===== src/rtl/gba_pad_pkg.sv =====
// Purpose: shared types and constants for the SNES-pad responder and its pin synchronizers.
// Latency: none (declarations only).
// Backpressure: none (declarations only).
package gba_pad_pkg;

  typedef enum logic [1:0] {
    PAD_IDLE,
    PAD_LATCH,
    PAD_SHIFT,
    PAD_DONE
  } pad_state_t;

  // Button indices into the 12-bit pressed=1 vector
  localparam int PAD_B      = 0;
  localparam int PAD_Y      = 1;
  localparam int PAD_SELECT = 2;
  localparam int PAD_START  = 3;
  localparam int PAD_UP     = 4;
  localparam int PAD_DOWN   = 5;
  localparam int PAD_LEFT   = 6;
  localparam int PAD_RIGHT  = 7;
  localparam int PAD_A      = 8;
  localparam int PAD_X      = 9;
  localparam int PAD_L      = 10;
  localparam int PAD_R      = 11;

  localparam int PAD_BUTTONS    = 12;
  localparam int PAD_FRAME_BITS = 16;

  // Line is active low: a pressed button drives 0; the top nibble carries the pad ID levels.
  function automatic logic [PAD_FRAME_BITS-1:0] pad_frame(input logic [3:0] id_line,
                                                          input logic [PAD_BUTTONS-1:0] buttons);
    return {id_line, ~buttons};
  endfunction

endpackage


===== src/rtl/pad_sync_edge.sv =====
// Purpose: multi-flop synchronizer for one async pin, with single-cycle rise/fall pulses.
// Latency: level after SYNC_STAGES clk edges; rise/fall pulses valid during the cycle after that.
// Backpressure: none; free-running sampler.
module pad_sync_edge #(
  parameter int   SYNC_STAGES = 2,
  parameter logic RESET_VAL   = 1'b0
) (
  input  logic clk,
  input  logic rst_b,
  input  logic pin,
  output logic level,
  output logic rise,
  output logic fall
);

  logic [SYNC_STAGES-1:0] sync_q;
  logic                   prev_q;

  // Shift the pin through the synchronizer chain and keep one sample of history for edges
  always_ff @(posedge clk) begin
    if (!rst_b) begin
      sync_q <= {SYNC_STAGES{RESET_VAL}};
      prev_q <= RESET_VAL;
    end else begin
      sync_q <= {sync_q[SYNC_STAGES-2:0], pin};
      prev_q <= sync_q[SYNC_STAGES-1];
    end
  end

  assign level = sync_q[SYNC_STAGES-1];
  assign rise  = level & ~prev_q;
  assign fall  = ~level & prev_q;

endmodule


===== src/rtl/snes_pad_responder.sv =====
// Purpose: device end of the SNES-pad serial protocol; answers latch/clock strobes with a 16-bit frame.
// Latency: pin change to serial_data change is SYNC_STAGES+1 clk cycles; buttons to line is 1 cycle in LATCH.
// Backpressure: none; the console owns the strobes and the watchdog abandons a stalled frame.
module snes_pad_responder
  import gba_pad_pkg::*;
#(
  parameter int         SYNC_STAGES    = 2,
  parameter int         TIMEOUT_CYCLES = 4096,
  parameter logic [3:0] ID_LINE        = 4'hF,
  parameter logic       FILL_BIT       = 1'b0
) (
  input  logic                   clk,
  input  logic                   rst_b,
  input  logic [PAD_BUTTONS-1:0] buttons,
  input  logic                   data_latch,
  input  logic                   data_clock,
  output logic                   serial_data,
  output logic                   busy,
  output logic [4:0]             bit_index,
  output logic                   frame_done,
  output logic                   timeout
);

  localparam int              WD_W    = $clog2(TIMEOUT_CYCLES);
  localparam logic [WD_W-1:0] WD_LAST = WD_W'(TIMEOUT_CYCLES - 1);

  pad_state_t                state;
  logic [PAD_FRAME_BITS-1:0] shreg;
  logic [WD_W-1:0]           wd;
  logic [PAD_FRAME_BITS-1:0] frame_word;

  logic latch_lvl, latch_rise, latch_fall;
  logic clk_lvl_unused, clk_rise, clk_fall_unused;

  pad_sync_edge #(
    .SYNC_STAGES (SYNC_STAGES),
    .RESET_VAL   (1'b0)
  ) u_latch_sync (
    .clk   (clk),
    .rst_b (rst_b),
    .pin   (data_latch),
    .level (latch_lvl),
    .rise  (latch_rise),
    .fall  (latch_fall)
  );

  // data_clock idles high, so its synchronizer resets high to avoid a false rise after reset
  pad_sync_edge #(
    .SYNC_STAGES (SYNC_STAGES),
    .RESET_VAL   (1'b1)
  ) u_clock_sync (
    .clk   (clk),
    .rst_b (rst_b),
    .pin   (data_clock),
    .level (clk_lvl_unused),
    .rise  (clk_rise),
    .fall  (clk_fall_unused)
  );

  assign frame_word  = pad_frame(ID_LINE, buttons);
  assign serial_data = shreg[0];

  // Responder FSM: latch handling, shifting, watchdog and registered status outputs
  always_ff @(posedge clk) begin
    if (!rst_b) begin
      state      <= PAD_IDLE;
      shreg      <= '1;
      busy       <= 1'b0;
      bit_index  <= '0;
      frame_done <= 1'b0;
      timeout    <= 1'b0;
      wd         <= '0;
    end else begin
      frame_done <= 1'b0;
      timeout    <= 1'b0;
      case (state)
        PAD_IDLE: begin
          if (latch_lvl) begin
            state     <= PAD_LATCH;
            shreg     <= frame_word;
            bit_index <= '0;
            busy      <= 1'b1;
          end
        end
        PAD_LATCH: begin
          // The word loaded on the last latched cycle is the one that gets shifted out
          if (latch_fall) begin
            state <= PAD_SHIFT;
            wd    <= '0;
          end else begin
            shreg <= frame_word;
          end
        end
        PAD_SHIFT: begin
          // A new latch aborts the frame and takes priority over a coincident clock edge
          if (latch_rise) begin
            state     <= PAD_LATCH;
            shreg     <= frame_word;
            bit_index <= '0;
            busy      <= 1'b1;
          end else if (clk_rise) begin
            shreg     <= {FILL_BIT, shreg[PAD_FRAME_BITS-1:1]};
            bit_index <= bit_index + 5'd1;
            wd        <= '0;
            if (bit_index == 5'(PAD_FRAME_BITS - 1)) begin
              frame_done <= 1'b1;
              state      <= PAD_DONE;
              busy       <= 1'b0;
            end
          end else if (wd == WD_LAST) begin
            timeout <= 1'b1;
            state   <= PAD_IDLE;
            busy    <= 1'b0;
            shreg   <= '1;
            wd      <= '0;
          end else begin
            wd <= wd + 1'b1;
          end
        end
        PAD_DONE: begin
          if (latch_lvl) begin
            state     <= PAD_LATCH;
            shreg     <= frame_word;
            bit_index <= '0;
            busy      <= 1'b1;
          end
        end
        default: begin
          state <= PAD_IDLE;
          busy  <= 1'b0;
        end
      endcase
    end
  end

endmodule


===== config.mk =====
export PLATFORM = asap7
export DESIGN_NAME = snes_pad_responder
export DESIGN_NICKNAME = d
export VERILOG_FILES = /design/src/rtl/gba_pad_pkg.sv /design/src/rtl/pad_sync_edge.sv /design/src/rtl/snes_pad_responder.sv
export SDC_FILE = /design/constraint.sdc
export NUM_CORES = 1
export LEC_CHECK = 0
export ABC_CLOCK_PERIOD_IN_PS = 300
export BUFFER_PORTS_ARGS = -buffer_cell BUFx2_ASAP7_75t_R
export CORE_ASPECT_RATIO = 0.5
export CORE_UTILIZATION = 53
export CORNER = TC
export DETAILED_ROUTE_END_ITERATION = 12
export GPL_TIMING_DRIVEN = 0
export PLACE_DENSITY = 0.86
export SLEW_MARGIN = 20
export SYNTH_ARGS = -nofsm -noshare
export SYNTH_HDL_FRONTEND = slang
export SYNTH_SLANG_ARGS = --single-unit
export TNS_END_PERCENT = 20

===== constraint.sdc =====
# times in ps, capacitances in fF
create_clock -name clk -period 300 [get_ports clk]
set_clock_uncertainty 10 [all_clocks]
set_input_delay 30 -clock clk [delete_from_list [all_inputs] [get_ports clk]]
set_output_delay 30 -clock clk [all_outputs]
set_load 2 [all_outputs]

# After elaboration in Yosys (flattened, before gate mapping)
# Index checks and enable logic that the tools add are counted.
# Widths: inputs -> output; s select.
[totals]
inputBits = 16
out_inout_bits = 9
wordCells = 76
register_bits = 44
[classes]
eq_ne = 12
n_reduce_logical = 11
add_sub_neg = 2
bitwise_logic = 10
mux = 30
[op_table]
columns = ["op", "count"]
rows = [
  ["$mux 16", 5],
  ["$mux 12", 4],
  ["$pmux 16 s3", 1],
  ["$pmux 12 s2", 1],
  ["$mux 5", 3],
  ["$add 12x1->12 const B", 1],
  ["$eq 12x12->1 const B", 1],
  ["$mux 2", 6],
  ["$not 12->12", 1],
  ["$pmux 5 s2", 1],
  ["$reduce_and 3->1", 3],
  ["$ne 4x4->1 const B", 2],
  ["$reduce_and 4->1", 2],
  ["$reduce_or 4->1", 2],
  ["$mux 1", 7],
  ["$ne 2x2->1 const B", 3],
  ["$not 1->1", 6],
  ["$pmux 2 s3", 1],
  ["$add 5x1->5 const B", 1],
  ["$eq 5x4->1 const B", 1],
  ["$eq 2x2->1 const B", 2],
  ["$reduce_bool 2->1", 2],
  ["$and 1x1->1", 3],
  ["$ne 3x3->1 const B", 1],
  ["other kinds (5)", 5],
]

# Logic depth before layout (Yosys ltp)
# Gate-level depths: netlist of the first run.
[logic_depth]
word_depth = 5
mapped_depth = 8
depth_no_buf = 5

# Modules after synthesis
# Synthesis of the first run repeated with hierarchy kept, for this count alone.
[hier_totals]
hier_cells = 240
hier_area_um2 = 32.266
[modules_own_cells]
columns = ["mod", "seq_area_each_um2", "cells_per_inst", "area_per_inst_um2", "instances"]
rows = [
  ["snes_pad_responder", 11.081, 220, 29.204, 1],
  ["pad_sync_edge at u_latch_sync", 0.875, 10, 1.560, 1],
  ["pad_sync_edge at u_clock_sync", 0.875, 10, 1.502, 1],
]

# Worst setup path after synthesis of the first run
# Ideal clock, no wire load.
[synth_path]
path_kind = "register -> register"
startpoint = "reg wd[2]"
endpoint = "reg shreg[14]"
setup_ps = 21.2
synth_period_minus_slack_ps = 331.8
required_ps = 268.8
t_arrival_ps = 300.6
setup_slack_ps = -31.8
path_stages_with_launch = 8
n_path_buf = 2
path_cell_list = "DFFHQNx1 OR4x2 OR4x1 AO33x2 BUFx6f BUFx12f AO32x1 NAND2x1"
[synth_via]
elab_chain_len = 3
[synth_lines]
columns = ["element", "line", "source"]
rows = [
  ["start: declaration", "snes_pad_responder.sv:29", "logic [WD_W-1:0] wd;"],
  ["start signal: assignment", "snes_pad_responder.sv:117", "wd <= wd + 1'b1;"],
  ["$eq 12x12->1", "snes_pad_responder.sv:110", "end else if (wd == WD_LAST) begin"],
  ["$ne 4x4->1 (no source line)", "--", ""],
  ["$reduce_and 3->1 (no source line)", "--", ""],
  ["end signal: assignment", "snes_pad_responder.sv:98", "shreg <= frame_word;"],
  ["end signal: assignment", "snes_pad_responder.sv:102", "shreg <= {FILL_BIT, shreg[PAD_FRAME_BITS-1:1]};"],
  ["end signal: assignment", "snes_pad_responder.sv:123", "shreg <= frame_word;"],
  ["end: declaration", "snes_pad_responder.sv:28", "logic [PAD_FRAME_BITS-1:0] shreg;"],
]
# Every way passes these cells.
# A chain may end at the register's enable or synchronous reset.

# Final worst setup path of the first run
[layout_path]
startpoint = "reg wd[8]"
endpoint = "reg shreg[12]"
# Same word-level chain as after synthesis.

==> run_summary.xml, run 1 <==
<?xml version="1.0" encoding="UTF-8"?>
<metrics>
  <group name="route">
    <metric name="route.layer.m2.wl" unit="um">206</metric>
    <metric name="drt_pre_antenna_iters" unit="">3</metric>
    <metric name="drt-total-wl" unit="um">543</metric>
    <metric name="drc" unit="">0</metric>
    <metric name="drtAntennaViolNets" unit="">0</metric>
    <metric name="routed-wl-m4" unit="um">54</metric>
    <metric name="routed_wire_length_per_instance" unit="um">1.70</metric>
    <metric name="m3_wirelength" unit="um">258</metric>
    <metric name="vias" unit="">2212</metric>
    <metric name="detailedRoute.firstIterationViolations" unit="">79</metric>
    <metric name="vias_per_cell" unit="">6.91</metric>
  </group>
  <group name="worst_setup_path">
    <metric name="cp_slowest_stage_delay" unit="ps">57</metric>
    <metric name="worst-path-max-fanout" unit="">10</metric>
    <metric name="critical_path.reg2reg.endpoint" unit="">shreg[12]</metric>
    <metric name="worst_r2r_path_depth" unit="">6</metric>
    <metric name="critical_path_required_time" unit="ps">338</metric>
    <metric name="worstSetupStartpointType" unit="">flop</metric>
    <metric name="worst_setup_path_end_kind" unit="">flop</metric>
    <metric name="timing.critical_path.depth" unit="">6</metric>
    <metric name="worst_path_dominant_cell_family" unit="">simple AND/OR/NAND/NOR gates</metric>
    <metric name="r2r_start" unit="">wd[8]</metric>
    <metric name="arrival" unit="ps">341</metric>
    <metric name="cp_num_buf_inv" unit="">2</metric>
    <metric name="cpMaxStageDelayCell" unit="">DFFHQNx1_ASAP7_75t_R</metric>
    <metric name="path_class" unit="">flop to flop</metric>
    <metric name="critPathLaunch" unit="">wd[8]</metric>
    <metric name="cp-endpoint" unit="">shreg[12]</metric>
    <metric name="setup_slack_of_the_most_critical_reg_to_reg_path" unit="ps">-4</metric>
    <metric name="worstPathCellList" unit="">OR5x1, OR4x1, AO33x2, BUFx6f, AO32x1, INVx1</metric>
  </group>
  <group name="placement">
    <metric name="gp_routability_congestion" unit="">0.536</metric>
    <metric name="place.port_buffers" unit="">24</metric>
    <metric name="dp.cells" unit="">292</metric>
    <metric name="half_perimeter_wire_length_of_the_detailed_placement_result" unit="um">371</metric>
  </group>
  <group name="die">
    <metric name="row_count" unit="">19</metric>
    <metric name="chipHeight" unit="um">7.44</metric>
    <metric name="io_pins" unit="">25</metric>
    <metric name="initial_utilization" unit="">0.563</metric>
    <metric name="die-width" unit="um">12.9</metric>
    <metric name="core" unit="um^2">55.7</metric>
    <metric name="total_die_area" unit="um^2">95.8</metric>
  </group>
  <group name="global_route">
    <metric name="grt_first_pass_wirelength" unit="um">927</metric>
    <metric name="grt_remaining_overflow" unit="">0</metric>
    <metric name="grt_usage" unit="">0.0723</metric>
    <metric name="grt_max_degree" unit="">14</metric>
    <metric name="via_count_of_the_first_global_routing_pass" unit="">2191</metric>
  </group>
  <group name="clocking">
    <metric name="cts.sink_count" unit="">44</metric>
    <metric name="cts.path.max_buffers" unit="">2</metric>
    <metric name="tritoncts" unit="">built</metric>
    <metric name="worst_path_clk_slew" unit="ps">27</metric>
    <metric name="clock_tree.root_cell" unit="">BUFx4_ASAP7_75t_R</metric>
    <metric name="cts_htree_levels" unit="">2</metric>
    <metric name="worstSkewPairLatency" unit="ps">58</metric>
    <metric name="cts_buffers" unit="">5</metric>
  </group>
  <group name="sta">
    <metric name="hold_violations" unit="">0</metric>
    <metric name="worst_slew_pin_slew" unit="ps">62.8</metric>
    <metric name="fin_crit_sh" unit="">1.01</metric>
    <metric name="max_clock_freq" unit="MHz">3290</metric>
    <metric name="period_needed" unit="ps">304</metric>
    <metric name="grt_setup_unrepaired" unit="">true</metric>
    <metric name="worst_slew_margin_rel" unit="">0.804</metric>
    <metric name="finalWorstSetupSlack" unit="ps">-3.68</metric>
    <metric name="fin_worst_hold_slack" unit="ps">2.07</metric>
    <metric name="setup_violations" unit="">8</metric>
    <metric name="final_max_slew_viol_count" unit="">0</metric>
    <metric name="timing.setup.tns" unit="ps">-16.5</metric>
  </group>
  <group name="power_and_ir_drop">
    <metric name="power.density" unit="nW/um^2">16200</metric>
    <metric name="switching_share" unit="">0.325</metric>
    <metric name="peakVddDrop" unit="mV">7.20</metric>
    <metric name="power_frac_comb" unit="">0.435</metric>
    <metric name="leakage" unit="nW">34.1</metric>
    <metric name="power_switching" unit="uW">193</metric>
    <metric name="clock_network_fraction_of_design_power" unit="">0.151</metric>
    <metric name="power_report.internal_total" unit="uW">402</metric>
    <metric name="power.sequential.fraction" unit="">0.414</metric>
    <metric name="sum_of_internal_switching_and_leakage_power" unit="uW">595</metric>
  </group>
  <group name="synth">
    <metric name="cell_area_synth" unit="um^2">31.4</metric>
    <metric name="postSynth.topFlopCell" unit="">DFFHQNx1_ASAP7_75t_R</metric>
    <metric name="synth.distinct_cells" unit="">30</metric>
    <metric name="ys_top_cells_by_area" unit="">DFFHQNx1_ASAP7_75t_R (41%), AOI221x1_ASAP7_75t_R (7.8%), OR3x1_ASAP7_75t_R (6.4%)</metric>
    <metric name="yosysTopAreaCell" unit="">DFFHQNx1_ASAP7_75t_R</metric>
    <metric name="ys_seq_elements" unit="">44</metric>
    <metric name="yosysMostFrequentCell" unit="">DFFHQNx1_ASAP7_75t_R</metric>
    <metric name="yosysTopAreaCellShare" unit="">0.409</metric>
    <metric name="postSynthAreaPerCell" unit="um^2">0.136</metric>
    <metric name="synthTopCellsByCount" unit="">DFFHQNx1_ASAP7_75t_R (44), INVx1_ASAP7_75t_R (34), OR3x1_ASAP7_75t_R (23), AND2x2_ASAP7_75t_R (19), AOI221x1_ASAP7_75t_R (12)</metric>
    <metric name="asyncSetResetFlopFracSynth" unit="">0</metric>
    <metric name="register_area_share_after_synthesis" unit="">0.409</metric>
    <metric name="postSynthCellCount" unit="">230</metric>
    <metric name="syn_nets" unit="">246</metric>
    <metric name="synth-warning-count" unit="">1</metric>
  </group>
  <group name="finish">
    <metric name="fillerInstances" unit="">280</metric>
    <metric name="post_layout_nonfiller_instances" unit="">320</metric>
    <metric name="syn_to_final_growth" unit="%">17.2</metric>
    <metric name="post_route_cells_drive_above_1_share" unit="">0.433</metric>
    <metric name="layout.nets" unit="">298</metric>
    <metric name="antenna-diode-count" unit="">0</metric>
  </group>
  <group name="run">
    <metric name="max_cap_viol_count" unit="">0</metric>
  </group>
  <group name="worst_hold_path">
    <metric name="holdCritPathClass" unit="">primary input to flop</metric>
  </group>
  <group name="outcome">
    <metric name="status" unit="">finished, violations left</metric>
    <metric name="failed_checks" unit="">setup timing</metric>
  </group>
</metrics>
-- repair_timing --
action / in CTS / in global routing
gates cloned: 1 / 0
hold endpoints to repair: 2 / 1
resized for setup: 6 / 0
setup buffers: 13 / 3
endpoints found under the setup margin: 20 / 24
hold buffers: 4 / 1
pin swaps: 6 / 9
-- kinds of logic after synthesis --
family | synth area share
adders and majority gates | 0.00418
AOI/OAI and AO/OA | 0.258
DFF | 0.409
and+or+nand+nor | 0.235
buffers and inverters | 0.0836
xor gates and xnor gates | 0.0102
-- tightest hold or removal path: cells and delay by family --
family,cells,cell delay (ps)
buffers and inverters,1,14
AO/OA/AOI/OAI,1,14
AND/OR/NAND/NOR,1,28
-- cells in the final DEF, fill, tap and decap left out, types with 9 or more instances in the layout --
| cell | count |
|---|---|
| DFFHQNx1_ASAP7_75t_R | 44 |
| BUFx2_ASAP7_75t_R | 36 |
| INVx1_ASAP7_75t_R | 33 |
| OR3x1_ASAP7_75t_R | 23 |
| AND2x2_ASAP7_75t_R | 18 |
| BUFx3_ASAP7_75t_R | 15 |
| AOI221x1_ASAP7_75t_R | 12 |
| OA21x2_ASAP7_75t_R | 11 |
| OAI21x1_ASAP7_75t_R | 10 |
| OA211x2_ASAP7_75t_R | 9 |
-- power by group through the flow --
stage	clock (mW)	sequential (mW)	combinational (mW)
4_1_cts	0.0901	0.246	0.265
6_report	0.0901	0.246	0.258
2_1_floorplan	0	0.252	0.222
3_3_place_gp	0	0.253	0.244
5_1_grt	0.0962	0.248	0.270
3_5_place_dp	0	0.254	0.247
-- worst min-delay path by stage --
stage | depth (start not counted) | slack (ps) | start | end
after CTS | 3 | 3 | buttons[8] | shreg[8]
after global routing | 3 | 0.3 | buttons[11] | shreg[11]
after floorplan | 1 | 26 | data_latch | u_latch_sync.sync_q[0]
final | 3 | 2 | buttons[11] | shreg[11]
after detailed placement | 1 | 36 | u_clock_sync.sync_q[0] | u_clock_sync.sync_q[1]
after global placement | 1 | 37 | u_clock_sync.sync_q[0] | u_clock_sync.sync_q[1]
-- final cells by class --
| class | count | area [um^2] | area share |
|---|---|---|---|
| multi-input cells | 141 | 16.0 | 0.435 |
| plain buffers | 10 | 1.04 | 0.0282 |
| clock inverters | 2 | 0.146 | 0.00397 |
| flip-flops and latches | 44 | 12.8 | 0.349 |
| repair buffers | 46 | 3.66 | 0.0995 |
| well taps | 38 | 1.11 | 0.0301 |
| inverters | 34 | 1.50 | 0.0408 |
| clock buffers | 5 | 0.510 | 0.0139 |
-- stage by stage --
step / cell area (um^2) / setup WS (ps) / util
floorplan: 31.4 / -27.0 / -
global placement: 34.2 / -41.2 / 0.615
detailed placement: 34.2 / -42.4 / 0.615
CTS: 36.6 / -4.43 / 0.657
global route: 36.8 / -14.0 / 0.660
finish: 36.8 / -3.68 / 0.660
-- sequential cells by signal, indices dropped and copies added, names as in the netlist --
signal / count
bit_index: 5
busy: 1
frame_done: 1
shreg: 16
state: 2
timeout: 1
u_clock_sync.prev_q: 1
u_clock_sync.sync_q: 2
u_latch_sync.prev_q: 1
u_latch_sync.sync_q: 2
wd: 12
-- per-layer routing --
metal | part of all wire | vias up | track usage
M6 | 0 | 0 | 0
M2 | 0.38 | 1155 | 0.160
M5 | 0.042 | 0 | 0.0247
M4 | 0.099 | 32 | 0.0283
M1 | - | 907 | -
M7 | 0 | - | 0
M3 | 0.48 | 118 | 0.140
(Power assumes the default switching activity.)
==> run 2, diff against run 1 <==
--- a/config.mk
+++ b/config.mk
@@ -11,7 +11,6 @@
 export CORE_UTILIZATION = 53
 export CORNER = TC
 export DETAILED_ROUTE_END_ITERATION = 12
-export GPL_TIMING_DRIVEN = 0
 export PLACE_DENSITY = 0.86
 export SLEW_MARGIN = 20
 export SYNTH_ARGS = -nofsm -noshare
==> run 2 against run 1 <==
Net effect: the run now ends clean; first-iteration DRC count is 29% lower; combinational power is 7% lower; total power is 1.5% higher; critical endpoint is now state[1]; largest cell class unchanged; final area is 1.2% lower; critical path type unchanged.
==> run_summary.xml, run 2 (same netlist as run 1, synthesis figures left out) <==
<?xml version="1.0" encoding="UTF-8"?>
<metrics>
  <group name="route">
    <metric name="drc" unit="">0</metric>
    <metric name="route.layer.m2.wl" unit="um">199</metric>
    <metric name="vias" unit="">2208</metric>
    <metric name="m3_wirelength" unit="um">256</metric>
    <metric name="drt-total-wl" unit="um">511</metric>
    <metric name="routed-wl-m4" unit="um">33</metric>
    <metric name="drt_pre_antenna_iters" unit="">2</metric>
    <metric name="highest_layer" unit="">M5</metric>
    <metric name="detailedRoute.firstIterationViolations" unit="">56</metric>
    <metric name="drtAntennaViolNets" unit="">0</metric>
    <metric name="routed_wire_length_per_instance" unit="um">1.63</metric>
    <metric name="vias_per_cell" unit="">7.03</metric>
  </group>
  <group name="finish">
    <metric name="fin_util" unit="">0.653</metric>
    <metric name="syn_to_final_growth" unit="%">15.8</metric>
    <metric name="post_layout_nonfiller_instances" unit="">314</metric>
    <metric name="multiInputGateArea" unit="um^2">15.9</metric>
    <metric name="regArea" unit="um^2">12.8</metric>
    <metric name="antenna-diode-count" unit="">0</metric>
    <metric name="fillerInstances" unit="">271</metric>
    <metric name="layout.nets" unit="">291</metric>
    <metric name="largest_register" unit="">shreg</metric>
    <metric name="post_route_cells_drive_above_1_share" unit="">0.417</metric>
    <metric name="reg_top3" unit="">shreg (16), wd (12), bit_index (5)</metric>
    <metric name="layout.cells.most_common" unit="">DFFHQNx1_ASAP7_75t_R</metric>
    <metric name="largest_reg_flops" unit="">16</metric>
    <metric name="layout.cells.most_common_list" unit="">DFFHQNx1_ASAP7_75t_R (44), INVx1_ASAP7_75t_R (34), BUFx2_ASAP7_75t_R (28), OR3x1_ASAP7_75t_R (23)</metric>
  </group>
  <group name="die">
    <metric name="initial_utilization" unit="">0.563</metric>
    <metric name="core" unit="um^2">55.7</metric>
    <metric name="chipHeight" unit="um">7.44</metric>
    <metric name="io_pins" unit="">25</metric>
    <metric name="total_die_area" unit="um^2">95.8</metric>
    <metric name="die-width" unit="um">12.9</metric>
    <metric name="row_count" unit="">19</metric>
  </group>
  <group name="worst_setup_path">
    <metric name="cp_slowest_stage_delay" unit="ps">57</metric>
    <metric name="path_class" unit="">flop to flop</metric>
    <metric name="critical_path_required_time" unit="ps">343</metric>
    <metric name="worstSetupStartpointType" unit="">flop</metric>
    <metric name="worst_path_dominant_cell_family" unit="">simple AND/OR/NAND/NOR gates</metric>
    <metric name="arrival" unit="ps">343</metric>
    <metric name="worst_setup_path_end_kind" unit="">flop</metric>
    <metric name="cpMaxStageDelayCell" unit="">DFFHQNx1_ASAP7_75t_R</metric>
    <metric name="cp_num_buf_inv" unit="">1</metric>
    <metric name="worst-path-max-fanout" unit="">4</metric>
    <metric name="worstPathCellList" unit="">OR5x1, OR4x1, BUFx3, AO33x2, OR2x2, OA211x2</metric>
  </group>
  <group name="power_and_ir_drop">
    <metric name="power.density" unit="nW/um^2">16600</metric>
    <metric name="sum_of_internal_switching_and_leakage_power" unit="uW">604</metric>
    <metric name="peakVddDrop" unit="mV">6.39</metric>
    <metric name="leakage" unit="nW">33.4</metric>
  </group>
  <group name="clocking">
    <metric name="cts_buffers" unit="">5</metric>
    <metric name="cts_htree_levels" unit="">2</metric>
    <metric name="worstSkewPairLatency" unit="ps">56</metric>
    <metric name="cts.path.max_buffers" unit="">2</metric>
    <metric name="tritoncts" unit="">built</metric>
    <metric name="cts.sink_count" unit="">44</metric>
    <metric name="worst_path_clk_slew" unit="ps">25</metric>
    <metric name="clock_tree.root_cell" unit="">BUFx4_ASAP7_75t_R</metric>
  </group>
  <group name="run">
    <metric name="max_cap_viol_count" unit="">0</metric>
  </group>
  <group name="sta">
    <metric name="period_needed" unit="ps">300</metric>
    <metric name="fin_worst_hold_slack" unit="ps">4.24</metric>
    <metric name="grt_setup_unrepaired" unit="">true</metric>
    <metric name="fin_crit_sh" unit="">0.999</metric>
    <metric name="finalWorstSetupSlack" unit="ps">0.385</metric>
    <metric name="setup_violations" unit="">0</metric>
    <metric name="final_max_slew_viol_count" unit="">0</metric>
    <metric name="max_clock_freq" unit="MHz">3340</metric>
    <metric name="hold_violations" unit="">0</metric>
    <metric name="worst_slew_pin_slew" unit="ps">122</metric>
    <metric name="worst_slew_margin_rel" unit="">0.618</metric>
  </group>
  <group name="placement">
    <metric name="worst_slack_at_placement" unit="ps">-5.05</metric>
    <metric name="dp.cells" unit="">300</metric>
    <metric name="place.port_buffers" unit="">24</metric>
    <metric name="half_perimeter_wire_length_of_the_detailed_placement_result" unit="um">372</metric>
    <metric name="gp_routability_congestion" unit="">0.523</metric>
  </group>
  <group name="global_route">
    <metric name="via_count_of_the_first_global_routing_pass" unit="">2163</metric>
    <metric name="grt_max_degree" unit="">22</metric>
    <metric name="grt_usage" unit="">0.0696</metric>
    <metric name="grt_first_pass_wirelength" unit="um">908</metric>
    <metric name="grt_remaining_overflow" unit="">0</metric>
  </group>
  <group name="outcome">
    <metric name="status" unit="">finished clean</metric>
  </group>
  <group name="worst_hold_path">
    <metric name="holdCritPathClass" unit="">primary input to flop</metric>
  </group>
</metrics>
run 2: cell count changes in the layout (fill, tap and decap cells not counted), sizes merged:
cell / change
BUF: -4
INV: -2
run 2: metal layers:
layer,GRT usage,up-vias
M1,-,894
M2,0.148,1185
M3,0.144,101
M4,0.0229,28
M5,0.0230,0
M6,0,0
M7,0,-
run 2: path summary, 6_finish.rpt:
| check | from | endpoint | slack, ps | cells after the start |
|---|---|---|---|---|
| worst max-delay path | wd[9] | state[1] | 0.4 | 6 |
| worst min-delay path | buttons[4] | shreg[4] | 4 | 3 |
| worst max register to register | wd[9] | state[1] | 0.4 | 6 |
| worst min register to register | u_clock_sync.sync_q[0] | u_clock_sync.sync_q[1] | 36 | 1 |
run 2: worst min-delay path, delay by kind of cell:
kind	cells	cell delay [ps]
buf+inv	1	14
simple gates	1	29
compound gates	1	14
run 2: what timing repair did:
item | in CTS | in global routing
resized for setup | 0 | 2
setup buffers | 1 | 0
cloned | 0 | 1
pin swaps | 0 | 3
setup endpoints to repair | 17 | 16
hold buffers | 3 | 1
endpoints found under the hold margin | 2 | 1
run 2: power breakdown:
part           total (mW)  leakage [nW]  internal [mW]  switching [mW]
combinational       0.240          22.4          0.128           0.111
clock               0.119          1.35         0.0641          0.0548
sequential          0.245          9.66          0.226          0.0194
run 2: layout make-up:
| cell class | count | share of cell area |
|---|---|---|
| inverter | 34 | 0.0409 |
| multi-input combinational | 141 | 0.438 |
| sequential | 44 | 0.353 |
| timing repair buffer | 49 | 0.109 |
| tap | 38 | 0.0305 |
| clock buffer | 8 | 0.0285 |
run 2: through the flow:
| stage | TNS, ps | instance area, um^2 |
|---|---|---|
| floorplan | -275 | 31.4 |
| global placement | -2.48 | 34.8 |
| detailed placement | -7.23 | 34.8 |
| CTS | 0 | 36.2 |
| global route | -18.9 | 36.3 |
| finish | 0 | 36.3 |
==> run 3, diff against run 2 <==
--- a/config.mk
+++ b/config.mk
@@ -8,10 +8,10 @@
 export ABC_CLOCK_PERIOD_IN_PS = 300
 export BUFFER_PORTS_ARGS = -buffer_cell BUFx2_ASAP7_75t_R
 export CORE_ASPECT_RATIO = 0.5
-export CORE_UTILIZATION = 53
+export CORE_UTILIZATION = 35
 export CORNER = TC
 export DETAILED_ROUTE_END_ITERATION = 12
-export PLACE_DENSITY = 0.86
+export PLACE_DENSITY = 0.65
 export SLEW_MARGIN = 20
 export SYNTH_ARGS = -nofsm -noshare
 export SYNTH_HDL_FRONTEND = slang
==> run 3 against run 2 <==
Net effect: total power up 0.74%; clock-buffer cell count down 1; sequential power about the same; largest power group is now combinational cells.
==> run_summary.xml, run 3 (same netlist as run 1, synthesis figures left out) <==
<?xml version="1.0" encoding="UTF-8"?>
<metrics>
  <group name="outcome">
    <metric name="status" unit="">finished clean</metric>
  </group>
  <group name="power_and_ir_drop">
    <metric name="switching_share" unit="">0.318</metric>
    <metric name="sum_of_internal_switching_and_leakage_power" unit="uW">608</metric>
    <metric name="leakage" unit="nW">34.0</metric>
    <metric name="power.density" unit="nW/um^2">16500</metric>
    <metric name="clock_network_fraction_of_design_power" unit="">0.174</metric>
    <metric name="power.sequential.fraction" unit="">0.405</metric>
    <metric name="power_report.internal_total" unit="uW">415</metric>
    <metric name="power_frac_comb" unit="">0.421</metric>
    <metric name="peakVddDrop" unit="mV">4.41</metric>
    <metric name="power_switching" unit="uW">194</metric>
  </group>
  <group name="sta">
    <metric name="final_max_slew_viol_count" unit="">0</metric>
    <metric name="timing.setup.tns" unit="ps">0</metric>
    <metric name="finalWorstSetupSlack" unit="ps">0.374</metric>
    <metric name="period_needed" unit="ps">300</metric>
    <metric name="fin_crit_sh" unit="">0.999</metric>
    <metric name="hold_violations" unit="">0</metric>
    <metric name="grt_setup_unrepaired" unit="">true</metric>
    <metric name="max_clock_freq" unit="MHz">3340</metric>
    <metric name="worst_slew_margin_rel" unit="">0.612</metric>
    <metric name="worst_slew_pin_slew" unit="ps">124</metric>
    <metric name="setup_violations" unit="">0</metric>
  </group>
  <group name="clocking">
    <metric name="clock_tree.root_cell" unit="">BUFx4_ASAP7_75t_R</metric>
    <metric name="cts.sink_count" unit="">44</metric>
    <metric name="worst_path_clk_slew" unit="ps">26</metric>
    <metric name="cts_buffers" unit="">5</metric>
    <metric name="worstSkewPairLatency" unit="ps">58</metric>
    <metric name="tritoncts" unit="">built</metric>
    <metric name="cts.path.max_buffers" unit="">2</metric>
    <metric name="cts_htree_levels" unit="">2</metric>
  </group>
  <group name="finish">
    <metric name="largest_register" unit="">shreg</metric>
    <metric name="layout.cells.most_common_list" unit="">DFFHQNx1_ASAP7_75t_R (44), INVx1_ASAP7_75t_R (34), BUFx2_ASAP7_75t_R (30), OR3x1_ASAP7_75t_R (23), BUFx3_ASAP7_75t_R (20)</metric>
    <metric name="syn_to_final_growth" unit="%">17.7</metric>
    <metric name="antenna-diode-count" unit="">0</metric>
    <metric name="fillerInstances" unit="">414</metric>
    <metric name="reg_top3" unit="">shreg (16), wd (12), bit_index (5)</metric>
    <metric name="layout.nets" unit="">294</metric>
    <metric name="largest_reg_flops" unit="">16</metric>
    <metric name="layout.cells.most_common" unit="">DFFHQNx1_ASAP7_75t_R</metric>
    <metric name="fin_util" unit="">0.427</metric>
    <metric name="post_route_cells_drive_above_1_share" unit="">0.423</metric>
    <metric name="post_layout_nonfiller_instances" unit="">327</metric>
  </group>
  <group name="die">
    <metric name="total_die_area" unit="um^2">134</metric>
    <metric name="io_pins" unit="">25</metric>
    <metric name="chipHeight" unit="um">8.70</metric>
    <metric name="row_count" unit="">24</metric>
    <metric name="initial_utilization" unit="">0.363</metric>
    <metric name="die-width" unit="um">15.4</metric>
    <metric name="core" unit="um^2">86.4</metric>
  </group>
  <group name="worst_setup_path">
    <metric name="path_class" unit="">flop to flop</metric>
    <metric name="critical_path_required_time" unit="ps">336</metric>
    <metric name="cp_slowest_stage_delay" unit="ps">57</metric>
    <metric name="cpMaxStageDelayCell" unit="">DFFHQNx1_ASAP7_75t_R</metric>
    <metric name="worstSetupStartpointType" unit="">flop</metric>
    <metric name="worst_path_dominant_cell_family" unit="">simple AND/OR/NAND/NOR gates</metric>
    <metric name="worst-path-max-fanout" unit="">10</metric>
    <metric name="worst_setup_path_end_kind" unit="">flop</metric>
    <metric name="arrival" unit="ps">336</metric>
    <metric name="cp_num_buf_inv" unit="">1</metric>
    <metric name="worstPathCellList" unit="">OR5x1, OR4x1, AO33x2, BUFx6f, AOI221x1, OR3x1</metric>
  </group>
  <group name="placement">
    <metric name="place.port_buffers" unit="">24</metric>
    <metric name="half_perimeter_wire_length_of_the_detailed_placement_result" unit="um">395</metric>
    <metric name="dp.cells" unit="">308</metric>
    <metric name="gp_routability_congestion" unit="">0.559</metric>
    <metric name="worst_slack_at_placement" unit="ps">-7.09</metric>
  </group>
  <group name="route">
    <metric name="vias" unit="">2211</metric>
    <metric name="detailedRoute.firstIterationViolations" unit="">43</metric>
    <metric name="m3_wirelength" unit="um">270</metric>
    <metric name="drtAntennaViolNets" unit="">0</metric>
    <metric name="vias_per_cell" unit="">6.76</metric>
    <metric name="routed_wire_length_per_instance" unit="um">1.73</metric>
    <metric name="drt-total-wl" unit="um">566</metric>
    <metric name="drc" unit="">0</metric>
    <metric name="drt_pre_antenna_iters" unit="">4</metric>
    <metric name="routed-wl-m4" unit="um">39</metric>
    <metric name="route.layer.m2.wl" unit="um">230</metric>
  </group>
  <group name="run">
    <metric name="max_cap_viol_count" unit="">0</metric>
  </group>
  <group name="global_route">
    <metric name="grt_first_pass_wirelength" unit="um">914</metric>
    <metric name="grt_remaining_overflow" unit="">0</metric>
    <metric name="grt_max_degree" unit="">21</metric>
    <metric name="via_count_of_the_first_global_routing_pass" unit="">2094</metric>
    <metric name="grt_usage" unit="">0.0524</metric>
  </group>
  <group name="worst_hold_path">
    <metric name="holdCritPathClass" unit="">primary input to flop</metric>
  </group>
</metrics>
==> run 3: cell types whose count changed in the layout (fill, tap and decap cells not counted) <==
cell	before	now
BUFx2_ASAP7_75t_R	28	30
INVx3_ASAP7_75t_R	0	1
BUFx3_ASAP7_75t_R	19	20
BUFx12f_ASAP7_75t_R	0	1
BUFx10_ASAP7_75t_R	2	1
BUFx6f_ASAP7_75t_R	1	2
BUFx4f_ASAP7_75t_R	2	0
==> run 3: what timing repair did <==
item                                    4_1_cts  5_1_grt
hold buffers                                  5        0
setup buffers                                 3        2
endpoints found under the setup margin       18       13
cloned                                        0        1
resized for setup                             1        2
endpoints found under the hold margin         6        0
pin swaps                                     1       13
==> run 3: worst paths after layout <==
path / start / endpoint / slack [ps] / depth (start not counted)
worst max register to register: wd[6] / shreg[0] / 0.4 / 6
worst min register to register: u_clock_sync.sync_q[0] / u_clock_sync.sync_q[1] / 36 / 1
worst min-delay path: buttons[9] / shreg[9] / 1 / 3
worst max-delay path: wd[6] / shreg[0] / 0.4 / 6
==> run 3: through the flow <==
step	instance area (um^2)	hold WS [ps]
after global routing	36.9	0.666
after detailed placement	35.0	36.3
after CTS	36.6	1.10
after floorplan	31.4	26.0
after global placement	35.0	35.8
final	36.9	1.02
==> run 3: final cells by class <==
cell class / count / area [um^2] / area share
clock buffers: 7 / 0.787 / 0.0213
clock inverters: 1 / 0.0729 / 0.00197
inverters: 34 / 1.49 / 0.0403
multi-input cells: 141 / 15.9 / 0.431
flip-flops and latches: 44 / 12.8 / 0.348
well taps: 48 / 1.40 / 0.0379
repair buffers: 52 / 4.42 / 0.120
==> run 3: layer usage <==
layer	track usage	part of all wire	up-vias
M3	0.0975	0.48	91
M4	0.0208	0.069	28
M1	-	-	900
M5	0.0245	0.044	0
M2	0.114	0.41	1192
M6	0	0	0
M7	0	0	-
==> run 3: power groups by stage <==
stage | clock [mW] | combinational, mW | sequential (mW)
after floorplan | 0 | 0.222 | 0.252
after global placement | 0 | 0.233 | 0.254
after detailed placement | 0 | 0.238 | 0.254
after CTS | 0.107 | 0.246 | 0.247
after global routing | 0.112 | 0.266 | 0.248
final | 0.106 | 0.256 | 0.247
==> run 3: worst reg2reg max path: stages (launching register included) <==
cell and delay [ps]:
DFFHQNx1_ASAP7_75t_R 57, OR5x1_ASAP7_75t_R 54, OR4x1_ASAP7_75t_R 44, AO33x2_ASAP7_75t_R 55
BUFx6f_ASAP7_75t_R 30, AOI221x1_ASAP7_75t_R 18, OR3x1_ASAP7_75t_R 21
